[src/rtl/alu_muldiv.sv]
// alu_muldiv: handshaked EX-stage ALU. Single-cycle logic/arith/shift/compare ops plus
// iterative shift-add multiply and restoring divide writing HI (high/remainder) and
// LO (low/quotient). One operation in flight; results held until the consumer takes them.
module alu_muldiv #(
  parameter int unsigned WIDTH = 32,
  parameter int unsigned SHW   = $clog2(WIDTH)
) (
  input  logic             clk,
  input  logic             reset_n,
  input  logic             in_valid,
  output logic             in_ready,
  input  logic [WIDTH-1:0] data1,
  input  logic [WIDTH-1:0] data2,
  input  logic [3:0]       ALUControl,
  output logic             out_valid,
  input  logic             out_ready,
  output logic [WIDTH-1:0] result,
  output logic [WIDTH-1:0] hi,
  output logic [WIDTH-1:0] lo,
  output logic             zero,
  output logic             div_by_zero
);

  // Counter must be able to hold the value WIDTH itself.
  localparam int unsigned CW = SHW + 1;

  localparam logic [3:0] OpAnd   = 4'b0000;
  localparam logic [3:0] OpOr    = 4'b0001;
  localparam logic [3:0] OpAdd   = 4'b0010;
  localparam logic [3:0] OpSltu  = 4'b0011;
  localparam logic [3:0] OpSll   = 4'b0100;
  localparam logic [3:0] OpSrl   = 4'b0101;
  localparam logic [3:0] OpSub   = 4'b0110;
  localparam logic [3:0] OpSlt   = 4'b0111;
  localparam logic [3:0] OpSra   = 4'b1000;
  localparam logic [3:0] OpMult  = 4'b1001;
  localparam logic [3:0] OpMultu = 4'b1010;
  localparam logic [3:0] OpDiv   = 4'b1011;
  localparam logic [3:0] OpNor   = 4'b1100;
  localparam logic [3:0] OpXor   = 4'b1101;
  localparam logic [3:0] OpDivu  = 4'b1110;

  typedef enum logic [1:0] {StIdle, StMul, StDiv, StDone} state_e;

  state_e state_q, state_d;

  logic [WIDTH-1:0] result_q, result_d;
  logic [WIDTH-1:0] hi_q, hi_d;
  logic [WIDTH-1:0] lo_q, lo_d;
  logic             zero_q, zero_d;
  logic             dbz_q, dbz_d;

  // Iteration datapath: acc holds product high half / partial remainder, wrk holds the
  // multiplier bits still to consume / dividend bits shifting into quotient bits.
  logic [WIDTH-1:0] a_raw_q, a_raw_d;
  logic [WIDTH-1:0] bmag_q, bmag_d;
  logic [WIDTH-1:0] acc_q, acc_d;
  logic [WIDTH-1:0] wrk_q, wrk_d;
  logic [CW-1:0]    cnt_q, cnt_d;
  logic             negq_q, negq_d;
  logic             negr_q, negr_d;

  logic             accept;
  logic             is_mul, is_div, is_sgn;
  logic [SHW-1:0]   shamt;
  logic [WIDTH-1:0] alu_res;

  logic [WIDTH:0]     mul_sum;
  logic [WIDTH:0]     div_sh;
  logic [WIDTH:0]     div_diff;
  logic [2*WIDTH-1:0] prod_mag;
  logic [2*WIDTH-1:0] prod_fix;
  logic [WIDTH-1:0]   quo_fix;
  logic [WIDTH-1:0]   rem_fix;

  function automatic logic [WIDTH-1:0] magnitude(input logic [WIDTH-1:0] v, input logic sgn);
    return (sgn && v[WIDTH-1]) ? -v : v;
  endfunction

  assign out_valid   = (state_q == StDone);
  assign in_ready    = (state_q == StIdle) && !(out_valid && !out_ready);
  assign accept      = in_valid && in_ready;
  assign result      = result_q;
  assign hi          = hi_q;
  assign lo          = lo_q;
  assign zero        = zero_q;
  assign div_by_zero = dbz_q;

  assign shamt  = data2[SHW-1:0];
  assign is_mul = (ALUControl == OpMult) || (ALUControl == OpMultu);
  assign is_div = (ALUControl == OpDiv) || (ALUControl == OpDivu);
  assign is_sgn = (ALUControl == OpMult) || (ALUControl == OpDiv);

  // Single-cycle ALU result, evaluated on the live operands at accept time.
  always_comb begin
    alu_res = '0;
    case (ALUControl)
      OpAnd:   alu_res = data1 & data2;
      OpOr:    alu_res = data1 | data2;
      OpAdd:   alu_res = data1 + data2;
      OpSub:   alu_res = data1 - data2;
      OpSlt:   alu_res = {{(WIDTH-1){1'b0}}, ($signed(data1) < $signed(data2))};
      OpSltu:  alu_res = {{(WIDTH-1){1'b0}}, (data1 < data2)};
      OpNor:   alu_res = ~(data1 | data2);
      OpXor:   alu_res = data1 ^ data2;
      OpSll:   alu_res = data1 << shamt;
      OpSrl:   alu_res = data1 >> shamt;
      OpSra:   alu_res = $unsigned($signed(data1) >>> shamt);
      default: alu_res = '0;
    endcase
  end

  // One shift-add / restore step and the final sign correction of the magnitudes.
  always_comb begin
    mul_sum  = {1'b0, acc_q} + (wrk_q[0] ? {1'b0, bmag_q} : '0);
    div_sh   = {acc_q, wrk_q[WIDTH-1]};
    div_diff = div_sh - {1'b0, bmag_q};
    prod_mag = {acc_q, wrk_q};
    prod_fix = negq_q ? -prod_mag : prod_mag;
    quo_fix  = negq_q ? -wrk_q : wrk_q;
    rem_fix  = negr_q ? -acc_q : acc_q;
  end

  // Next-state and datapath updates for the control FSM.
  always_comb begin
    state_d  = state_q;
    result_d = result_q;
    hi_d     = hi_q;
    lo_d     = lo_q;
    zero_d   = zero_q;
    dbz_d    = dbz_q;
    a_raw_d  = a_raw_q;
    bmag_d   = bmag_q;
    acc_d    = acc_q;
    wrk_d    = wrk_q;
    cnt_d    = cnt_q;
    negq_d   = negq_q;
    negr_d   = negr_q;

    unique case (state_q)
      StIdle: begin
        if (accept) begin
          a_raw_d = data1;
          bmag_d  = magnitude(data2, is_sgn);
          wrk_d   = magnitude(data1, is_sgn);
          acc_d   = '0;
          cnt_d   = '0;
          negq_d  = is_sgn && (data1[WIDTH-1] ^ data2[WIDTH-1]);
          negr_d  = is_sgn && data1[WIDTH-1];
          if (is_mul) begin
            state_d = StMul;
            dbz_d   = 1'b0;
          end else if (is_div) begin
            state_d = StDiv;
          end else begin
            state_d  = StDone;
            result_d = alu_res;
            zero_d   = (alu_res == '0);
            dbz_d    = 1'b0;
          end
        end
      end

      StMul: begin
        if (cnt_q == CW'(WIDTH)) begin
          hi_d     = prod_fix[2*WIDTH-1:WIDTH];
          lo_d     = prod_fix[WIDTH-1:0];
          result_d = prod_fix[WIDTH-1:0];
          zero_d   = (prod_fix[WIDTH-1:0] == '0);
          state_d  = StDone;
        end else begin
          acc_d = mul_sum[WIDTH:1];
          wrk_d = {mul_sum[0], wrk_q[WIDTH-1:1]};
          cnt_d = cnt_q + CW'(1);
        end
      end

      StDiv: begin
        if (cnt_q == CW'(WIDTH)) begin
          // Divide by zero overrides the iterated values with fixed results.
          if (bmag_q == '0) begin
            lo_d     = '1;
            hi_d     = a_raw_q;
            result_d = '1;
            zero_d   = 1'b0;
            dbz_d    = 1'b1;
          end else begin
            lo_d     = quo_fix;
            hi_d     = rem_fix;
            result_d = quo_fix;
            zero_d   = (quo_fix == '0);
            dbz_d    = 1'b0;
          end
          state_d = StDone;
        end else begin
          if (!div_diff[WIDTH]) begin
            acc_d = div_diff[WIDTH-1:0];
            wrk_d = {wrk_q[WIDTH-2:0], 1'b1};
          end else begin
            acc_d = div_sh[WIDTH-1:0];
            wrk_d = {wrk_q[WIDTH-2:0], 1'b0};
          end
          cnt_d = cnt_q + CW'(1);
        end
      end

      StDone: begin
        if (out_ready) begin
          state_d = StIdle;
        end
      end

      default: state_d = StIdle;
    endcase
  end

  // State and datapath registers with synchronous active-low reset.
  always_ff @(posedge clk) begin
    if (!reset_n) begin
      state_q  <= StIdle;
      result_q <= '0;
      hi_q     <= '0;
      lo_q     <= '0;
      zero_q   <= 1'b1;
      dbz_q    <= 1'b0;
      a_raw_q  <= '0;
      bmag_q   <= '0;
      acc_q    <= '0;
      wrk_q    <= '0;
      cnt_q    <= '0;
      negq_q   <= 1'b0;
      negr_q   <= 1'b0;
    end else begin
      state_q  <= state_d;
      result_q <= result_d;
      hi_q     <= hi_d;
      lo_q     <= lo_d;
      zero_q   <= zero_d;
      dbz_q    <= dbz_d;
      a_raw_q  <= a_raw_d;
      bmag_q   <= bmag_d;
      acc_q    <= acc_d;
      wrk_q    <= wrk_d;
      cnt_q    <= cnt_d;
      negq_q   <= negq_d;
      negr_q   <= negr_d;
    end
  end

endmodule

[config.mk]
export PLATFORM = ihp-sg13g2
export DESIGN_NAME = alu_muldiv
export DESIGN_NICKNAME = d
export VERILOG_FILES = /design/src/rtl/alu_muldiv.sv
export SDC_FILE = /design/constraint.sdc
export NUM_CORES = 1
export LEC_CHECK = 0
export ABC_AREA = 1
export ABC_CLOCK_PERIOD_IN_PS = 4500
export BUFFER_PORTS_ARGS = -buffer_cell sg13g2_buf_4
export CAP_MARGIN = 20
export CORE_UTILIZATION = 64
export CTS_CLUSTER_DIAMETER = 200
export CTS_CLUSTER_SIZE = 5
export DETAILED_ROUTE_END_ITERATION = 7
export PLACE_DENSITY = 0.84
export SETUP_SLACK_MARGIN = 0.05
export SYNTH_ARGS = -nofsm -noshare
export SYNTH_HDL_FRONTEND = slang
export SYNTH_SLANG_ARGS = --single-unit
[constraint.sdc]
create_clock -name clk -period 4.5 [get_ports clk]
set_input_delay 0.9 -clock clk [delete_from_list [all_inputs] [get_ports clk]]
set_output_delay 0.9 -clock clk [all_outputs]
set_load 0.01 [all_outputs]
==> results of run 1 <==
==> state kept, by name, summed over array words and instances, names as in the netlist <==
signal / flops
a_raw_q: 32
acc_q: 32
bmag_q: 32
cnt_q: 6
div_by_zero: 1
hi: 32
lo: 32
negq_q: 1
negr_q: 1
result: 32
state_q: 2
wrk_q: 32
zero: 1
==> how the worst max path moves through the flow <==
stage / endpoint / start / slack [ps] / cells after the start
after floorplan: wrk_q[31] / data1[2] / 710 / 40
after global placement: zero / data2[0] / 10 / 39
after detailed placement: zero / data2[0] / 10 / 39
after CTS: acc_q[30] / wrk_q[0] / 310 / 40
after global routing: zero / data1[1] / -60 / 43
final: zero / data2[0] / 150 / 39
==> critical path: cells and delay by family <==
family          cells  cell delay [ps]
simple gates       30             2660
buf+inv             5              500
compound gates      4              500
==> power breakdown <==
| part | total (mW) | internal [mW] | switching [mW] |
|---|---|---|---|
| sequential | 4.16 | 3.66 | 0.508 |
| combinational | 4.96 | 1.66 | 3.30 |
| clock | 2.45 | 1.70 | 0.751 |
| total | 11.6 | 7.02 | 4.55 |
==> logic make-up (layout without fill, tap and decap cells) <==
group / after synthesis / in the layout / share of synthesized area (%)
AOI/OAI and AO/OA: 1226 / 1226 / 25.59
xor gates and xnor gates: 117 / 117 / 3.663
DFF: 236 / 236 / 24.94
buffers and inverters: 767 / 1053 / 16.29
muxes: 5 / 5 / 0.1957
other: 1 / 236 / 0.01565
and+or+nand+nor: 1651 / 1651 / 29.30
==> routing by layer <==
layer | wire, µm | up-vias | global-route usage (%) | share of wire (%)
Metal1 | - | 14360 | - | -
Metal3 | 57630 | 2221 | 28.62 | 43
Metal2 | 55060 | 13610 | 42.71 | 41
Metal5 | 1185 | - | 0.2031 | 0.88
Metal4 | 20790 | 125 | 4.233 | 15
==> area by class of cell <==
type	instances	area, µm²
Clock buffer	58	2413
Clock inverter	1	5.443
Fill cell	3751	20010
Inverter	393	2361
Multi-Input combinational cell	2999	27280
Sequential cell	236	11560
Tie cell	236	1713
Timing Repair Buffer	601	5777
==> layout by cell type (no fill, tap or decap), types with 32 or more instances in the layout <==
cell type / n
nand3_1: 232
nand3b_1: 32
nor3_1: 74
buf_1: 396
buf_4: 173
inv_1: 333
a221oi_1: 112
xnor2_1: 96
nor2_1: 359
buf_16: 48
nor2b_1: 43
nand2_1: 635
a22oi_1: 50
a21oi_1: 552
nand2_2: 50
nand2b_1: 108
inv_2: 45
dfrbpq_1: 235
tiehi: 236
o21ai_1: 498
nor2_2: 41
==> repair_timing <==
| action | in CTS | in global routing |
|---|---|---|
| endpoints found under the setup margin | 0 | 40 |
| setup buffers | 0 | 11 |
| gates resized for setup | 0 | 20 |
==> flow_summary.toml, run 1 <==
[route]
viasPerCell = 6.700
vias = 30310
postRouteAntennaNets = 0
first_pass_iters = 5
drt-wirelength-per-cell_um = 29.77
drtIter0Drc = 3151
drc = 0
finalWirelength_um = 134700

[setup_path]
critPathArrivalTime_ps = 4560
critPathRequiredTime_ps = 4720
cp_max_fo = 8
ff2ff_setup_slack_ps = 310
slowest_delay_ps = 260
cp-start-kind = "input pin"
crit_path_frequent_cell = "nand2_1"
r2r_end = "hi[31]"
ff2ff_path_depth = 34
slowest_stage = "nand3_1"
cp-end-kind = "register"
crit_type = "input pin to register"
rr_startpoint = "wrk_q[1]"

[timing]
setup_tns_ps = 0
post-route-worst-setup-slack_ps = 154.6
period_needed_ps = 4345
slew_violations = 0
tightest_slew_ps = 677.8
fin_hold_ws_ps = 301.0
setup_viol = 0
clock.fmax_mhz = 230.1
slew_headroom_pct = 72.97
clock_skew_ps = 16.37
drv_fanout = 0
hold_viol = 0
finalCritPeriodShare_pct = 96.56

[floorplan]
core_um2 = 71120
tap_cells = 0
dieHeight_um = 304.2
io_pins = 172
die-area_um2 = 92510
dieWidth_um = 304.2
initial_core_util_pct = 65.19
rows = 70

[clock_network]
clock_latency_ps = 340
cts.clk_slew.worst_paths_ps = 20
root_buffer = "buf_8"
cts_max_level = 3
cts_tree = "done"
clock_sinks = 236
cts_hold_buf = 0
cts_buffers = 57
cts_buffer_depth = 3

[place]
post-dp-hpwl_um = 110900
place_congestion = 0.7350
portBuffers = 171
placed_cells = 4454
place_area_um2 = 48540
pre_cts_slack_ps = 10.59

[global_route]
antenna_found_initial = 0
grt.overflow.total = 0
grt_pass1_wl_um = 199400
grt_pass1_vias = 27900
track_usage_pct = 18.49
grt_max_degree = 9

[synth]
yosysUniqueCellTypes = 38
synth_common_cells = "638 x nand2_1, 554 x a21oi_1, 498 x o21ai_1"
synth.largest_area_cell = "dfrbpq_1"
syn_inst = 4003
synth_top_area_share_pct = 24.94
synth.area.top_cells = "dfrbpq_1 25%, a21oi_1 11%, nand2_1 10%"
synth_most_common_cell = "nand2_1"
ys_ff_latch = 236
yosysWarnings = 1
synthFlopType = "dfrbpq_1"
avgSynthCellArea_um2 = 11.58
syn_area_um2 = 46360
yosysSeqAreaShare_pct = 24.94

[hold_path]
min_path_type = "register to register"
hold_start = "cnt_q[0]"
min_to = "cnt_q[0]"
hold_path_depth = 1

[finish]
post-route-util_pct = 71.86
finalNonFillerCells = 4524
post_route_cells_drive_above_1_share_pct = 9.416
diodes = 0
final_area_um2 = 51110
nets = 4596
syn_to_final_growth_pct = 10.24

[run_status]
status = "completed"

[job]
drv_cap = 0

[power_and_ir_drop]
vdd_drop_max_v = 0.006388
p_per_area_nw_per_um2 = 226.4
p_leak_nw = 1503
total_power_mw = 11.57
Note: power is estimated with default switching activity, not from simulation.
==> run 2: changes to the inputs <==
--- a/config.mk
+++ b/config.mk
@@ -5,11 +5,10 @@
 export SDC_FILE = /design/constraint.sdc
 export NUM_CORES = 1
 export LEC_CHECK = 0
-export ABC_AREA = 1
 export ABC_CLOCK_PERIOD_IN_PS = 4500
 export BUFFER_PORTS_ARGS = -buffer_cell sg13g2_buf_4
 export CAP_MARGIN = 20
-export CORE_UTILIZATION = 64
+export CORE_UTILIZATION = 65
 export CTS_CLUSTER_DIAMETER = 200
 export CTS_CLUSTER_SIZE = 5
 export DETAILED_ROUTE_END_ITERATION = 7
==> flow_summary.toml, run 2 <==
[run_status]
status = "completed"

[synth]
synth.largest_area_cell = "dfrbpq_1"
synth_common_cells = "523 x nand2_1, 506 x o21ai_1, 435 x nor2_1"
yosysUniqueCellTypes = 45
yosysSeqAreaShare_pct = 21.41
synth_most_common_cell = "nand2_1"
syn_inst = 4422
ys_ff_latch = 236
yosysWarnings = 1
avgSynthCellArea_um2 = 12.21
synth_top_area_share_pct = 21.41
synth.area.top_cells = "dfrbpq_1 21%, o21ai_1 8.5%, nand2_1 7.0%"
synthFlopType = "dfrbpq_1"
syn_area_um2 = 54000

[timing]
post-route-worst-setup-slack_ps = 442.4
hold_viol = 0
slew_headroom_pct = 77.83
setup_tns_ps = 0
rsz0062_at_grt = "no"
tightest_slew_ps = 555.8
finalCritPeriodShare_pct = 90.17
drv_fanout = 0
fin_hold_ws_ps = 291.7
setup_viol = 0
period_needed_ps = 4058
clock.fmax_mhz = 246.5
slew_violations = 0
clock_skew_ps = 9.662

[finish]
syn_to_final_growth_pct = 8.057
post_route_cells_drive_above_1_share_pct = 5.705
nets = 4857
final_common_cell = "nand2_1"
final_cell_mix = "523 x nand2_1, 506 x o21ai_1, 493 x buf_1"
diodes = 0
final_area_um2 = 58350

[global_route]
antenna_found_initial = 0
grt_pass1_vias = 31910
grt_max_degree = 9
grt_pass1_wl_um = 230800
track_usage_pct = 18.92
grt.overflow.total = 0

[power_and_ir_drop]
pwr-share-comb_pct = 33.3
switchingPower_mw = 2.838
seqPwrFrac_pct = 36.9
pwr-share-clk_pct = 29.8
p_per_area_nw_per_um2 = 151.9
vdd_drop_max_v = 0.004567
switching_share_pct = 32.01
p_leak_nw = 1747
power.internal_mw = 6.025
total_power_mw = 8.865

[place]
post-dp-hpwl_um = 125600
place_congestion = 0.7092
portBuffers = 171
place_area_um2 = 55740
pre_cts_slack_ps = 313.2

[floorplan]
die-area_um2 = 104500
io_pins = 172
core_um2 = 81510
tap_cells = 0
rows = 75
initial_core_util_pct = 66.25
dieHeight_um = 323.2
dieWidth_um = 323.2

[setup_path]
cp-end-kind = "register"
crit_type = "register to register"
critPathRequiredTime_ps = 4620
cp-start-kind = "register"
cp_max_fo = 8
ff2ff_path_depth = 17
critPathArrivalTime_ps = 4180

[route]
drc = 0
finalWirelength_um = 155200
drtIter0Drc = 4003
vias = 34820
postRouteAntennaNets = 0
first_pass_iters = 5
viasPerCell = 7.278
drt-wirelength-per-cell_um = 32.44

[clock_network]
clock_latency_ps = 280
root_buffer = "buf_16"
cts.clk_slew.worst_paths_ps = 20
cts_tree = "done"
cts_buffer_depth = 3
cts_max_level = 3
cts_hold_buf = 0
postCtsSetupBuffers = 0
cts_buffers = 57
clock_sinks = 236
cts_resized = 0

[hold_path]
min_path_type = "register to register"
hold_path_depth = 2

[job]
drv_cap = 0
==> run 2: cell types whose count changed after synthesis, sizes merged, moves of 60 or more <==
cell,delta
a21oi,-138
a22oi,+60
buf,+230
inv,-251
mux2,+119
nand2,-160
xnor2,+134
==> run 2: worst paths after layout <==
| path | startpoint | to | slack, ps |
|---|---|---|---|
| worst max-delay path | bmag_q[1] | acc_q[8] | 440 |
| worst min-delay path | hi[13] | hi[13] | 290 |
| worst max register to register | bmag_q[1] | acc_q[8] | 440 |
| worst min register to register | hi[13] | hi[13] | 290 |
==> run 2: power by group through the flow <==
stage	Combinational (mW)	Clock (mW)	Sequential [mW]
after CTS	2.85	2.64	3.27
final	2.95	2.64	3.27
after global placement	2.77	0	3.28
after detailed placement	2.82	0	3.28
after global routing	3.18	2.72	3.29
after floorplan	2.37	0	3.16
==> run 2: layout make-up <==
type	instances	area, µm²
multi-input combinational	3439	35520
fill	4134	23160
clock buffer	58	2609
tie	236	1713
clock inverter	1	5.443
inverter	142	807.4
timing repair buffer	673	6142
sequential	236	11560
==> run 2: worst max-delay path: stages (launching register included) <==
cell,delay (ps)
dfrbpq_1,260
nand2b_1,150
a221oi_1,260
o21ai_1,200
a21o_1,180
nand4_1,80
nand3_1,130
a221oi_1,250
a221oi_1,260
o21ai_1,240
nand4_1,320
nand4_1,120
nand3b_1,290
xnor2_1,510
buf_2,260
and3_1,140
o21ai_1,60
a221oi_1,190
==> run 2: routing by layer <==
metal,vias up,track usage (%),wire [µm]
Metal5,-,0.1854,1605
Metal1,15930,-,-
Metal2,15900,43.90,64300
Metal4,180,3.620,22000
Metal3,2810,29.59,67340
==> run 2: per-stage QoR <==
stage | instances | utilization [%]
after floorplan | 4657 | -
after global placement | 4726 | 68.38
after detailed placement | 4726 | 68.38
after CTS | 4785 | 71.59
after global routing | 4785 | 71.59
final | 4785 | 71.59
==> run 2: kinds of logic (layout without fill, tap and decap cells) <==
| kind of cell | count (synthesis) | after routing | synth area share [%] |
|---|---|---|---|
| compound gates | 1213 | 1213 | 22.40 |
| xor+xnor | 310 | 310 | 8.333 |
| buf+inv | 746 | 874 | 12.81 |
| flops | 236 | 236 | 21.41 |
| mux | 171 | 171 | 7.496 |
| other cells | 1 | 236 | 0.01344 |
| simple gates | 1745 | 1745 | 27.53 |
==> run 3: changes to the inputs <==
--- a/config.mk
+++ b/config.mk
@@ -12,7 +12,7 @@
 export CTS_CLUSTER_DIAMETER = 200
 export CTS_CLUSTER_SIZE = 5
 export DETAILED_ROUTE_END_ITERATION = 7
-export PLACE_DENSITY = 0.84
+export PLACE_DENSITY = 0.95
 export SETUP_SLACK_MARGIN = 0.05
 export SYNTH_ARGS = -nofsm -noshare
 export SYNTH_HDL_FRONTEND = slang
==> flow_summary.toml, run 3 (same netlist as run 2, synthesis figures left out) <==
[clock_network]
cts_tree = "done"
cts_resized = 0
clock_sinks = 236
cts_hold_buf = 0
cts.clk_slew.worst_paths_ps = 30
cts_max_level = 3
clock_latency_ps = 280
cts_buffers = 57
postCtsSetupBuffers = 0
root_buffer = "buf_16"
cts_buffer_depth = 3

[route]
drtIter0Drc = 5347
drt-wirelength-per-cell_um = 35.00
vias = 37290
postRouteAntennaNets = 0
first_pass_iters = 8
finalWirelength_um = 167400
drc = 6
viasPerCell = 7.797

[setup_path]
critPathArrivalTime_ps = 4170
crit_type = "register to register"
crit_path_cell_trace = "buf_1, nor2b_1, or2_1, o21ai_1, a21o_1, nand4_1, nand3_1, a221oi_1, a221oi_1, o21ai_1, nand4_1, nand4_1, nand3b_1, xor2_1, buf_2, o21ai_1, a21o_1, a221oi_1"
cp-start-kind = "register"
slowest_delay_ps = 400
cp_max_fo = 8
slowest_stage = "xor2_1"
critPathRequiredTime_ps = 4590
cp-end-kind = "register"

[floorplan]
dieHeight_um = 323.2
initial_core_util_pct = 66.25
tap_cells = 0
dieWidth_um = 323.2
die-area_um2 = 104500
io_pins = 172
core_um2 = 81510
rows = 75

[finish]
post_route_cells_drive_above_1_share_pct = 5.645
finalNonFillerCells = 4783
final_common_cell = "nand2_1"
diodes = 0
syn_to_final_growth_pct = 7.989
nets = 4855
final_cell_mix = "523 x nand2_1, 506 x o21ai_1, 495 x buf_1"

[run_status]
violations = "DRC"
status = "complete, but fails checks"

[global_route]
track_usage_pct = 20.25
grt_pass1_wl_um = 247200
antenna_found_initial = 0
grt_max_degree = 9
grt.overflow.total = 0
metal2_usage_pct = 46.07
use_metal4_pct = 6.867
busiest_layer = "Metal2"
grt_util_metal3_pct = 29.82
grt_pass1_vias = 33170

[timing]
setup_viol = 0
slew_violations = 0
drv_fanout = 0
setup_tns_ps = 0
clock_skew_ps = 11.60
slew_headroom_pct = 72.13
period_needed_ps = 4077
rsz0062_at_grt = "no"
finalCritPeriodShare_pct = 90.61
hold_viol = 0
tightest_slew_ps = 698.8
clock.fmax_mhz = 245.3

[job]
drv_cap = 0

[power_and_ir_drop]
p_per_area_nw_per_um2 = 154.4
total_power_mw = 9.003
vdd_drop_max_v = 0.01219
p_leak_nw = 1846

[place]
placed_cells = 4724
place_congestion = 0.7593
post-dp-hpwl_um = 127400
portBuffers = 171

[hold_path]
min_path_type = "register to register"
## run 3: where the power goes
group          internal [mW]  switching [mW]
Combinational           1.07            1.96
Sequential              3.10           0.181
Clock                   1.84           0.850
## run 3: final timing paths
check	to	startpoint	slack [ps]	depth (start not counted)
worst min-delay path	hi[11]	hi[11]	290	2
worst max register to register	acc_q[5]	acc_q[1]	420	18
worst max-delay path	acc_q[5]	acc_q[1]	420	18
worst min register to register	hi[11]	hi[11]	290	2
## run 3: area by class of cell
| cell class | count | area [µm²] |
|---|---|---|
| Inverter | 142 | 807.4 |
| Timing Repair Buffer | 671 | 6120 |
| Multi-Input combinational cell | 3439 | 35520 |
| Clock buffer | 57 | 2586 |
| Clock inverter | 2 | 14.52 |
| Tie cell | 236 | 1713 |
| Sequential cell | 236 | 11560 |
| Fill cell | 3696 | 23190 |
## run 3: layer usage
metal	wire [µm]	up-vias	share of wire, %
Metal5	4295	-	2.6
Metal1	-	15930	-
Metal2	63460	16450	38
Metal4	33290	513	20
Metal3	66350	4402	40
## run 3: worst max-delay path, delay by kind of cell, from the launching register on
| kind | cells | cell delay, ps |
|---|---|---|
| AOI/OAI and AO/OA | 8 | 1530 |
| xor gates and xnor gates | 1 | 400 |
| buffers and inverters | 2 | 420 |
| DFF | 1 | 210 |
| and+or+nand+nor | 7 | 1320 |
## run 3: metrics by stage
stage          area, µm²  utilization (%)  setup WS, ps  hold WS, ps
2_1_floorplan      55710                -          1107        275.6
3_3_place_gp       55720            68.36         544.8        282.8
3_5_place_dp       55720            68.36         486.0        284.4
4_1_cts            58320            71.55         546.5        290.7
5_1_grt            58320            71.55         196.6        307.0
6_report           58320            71.55         422.7        285.9
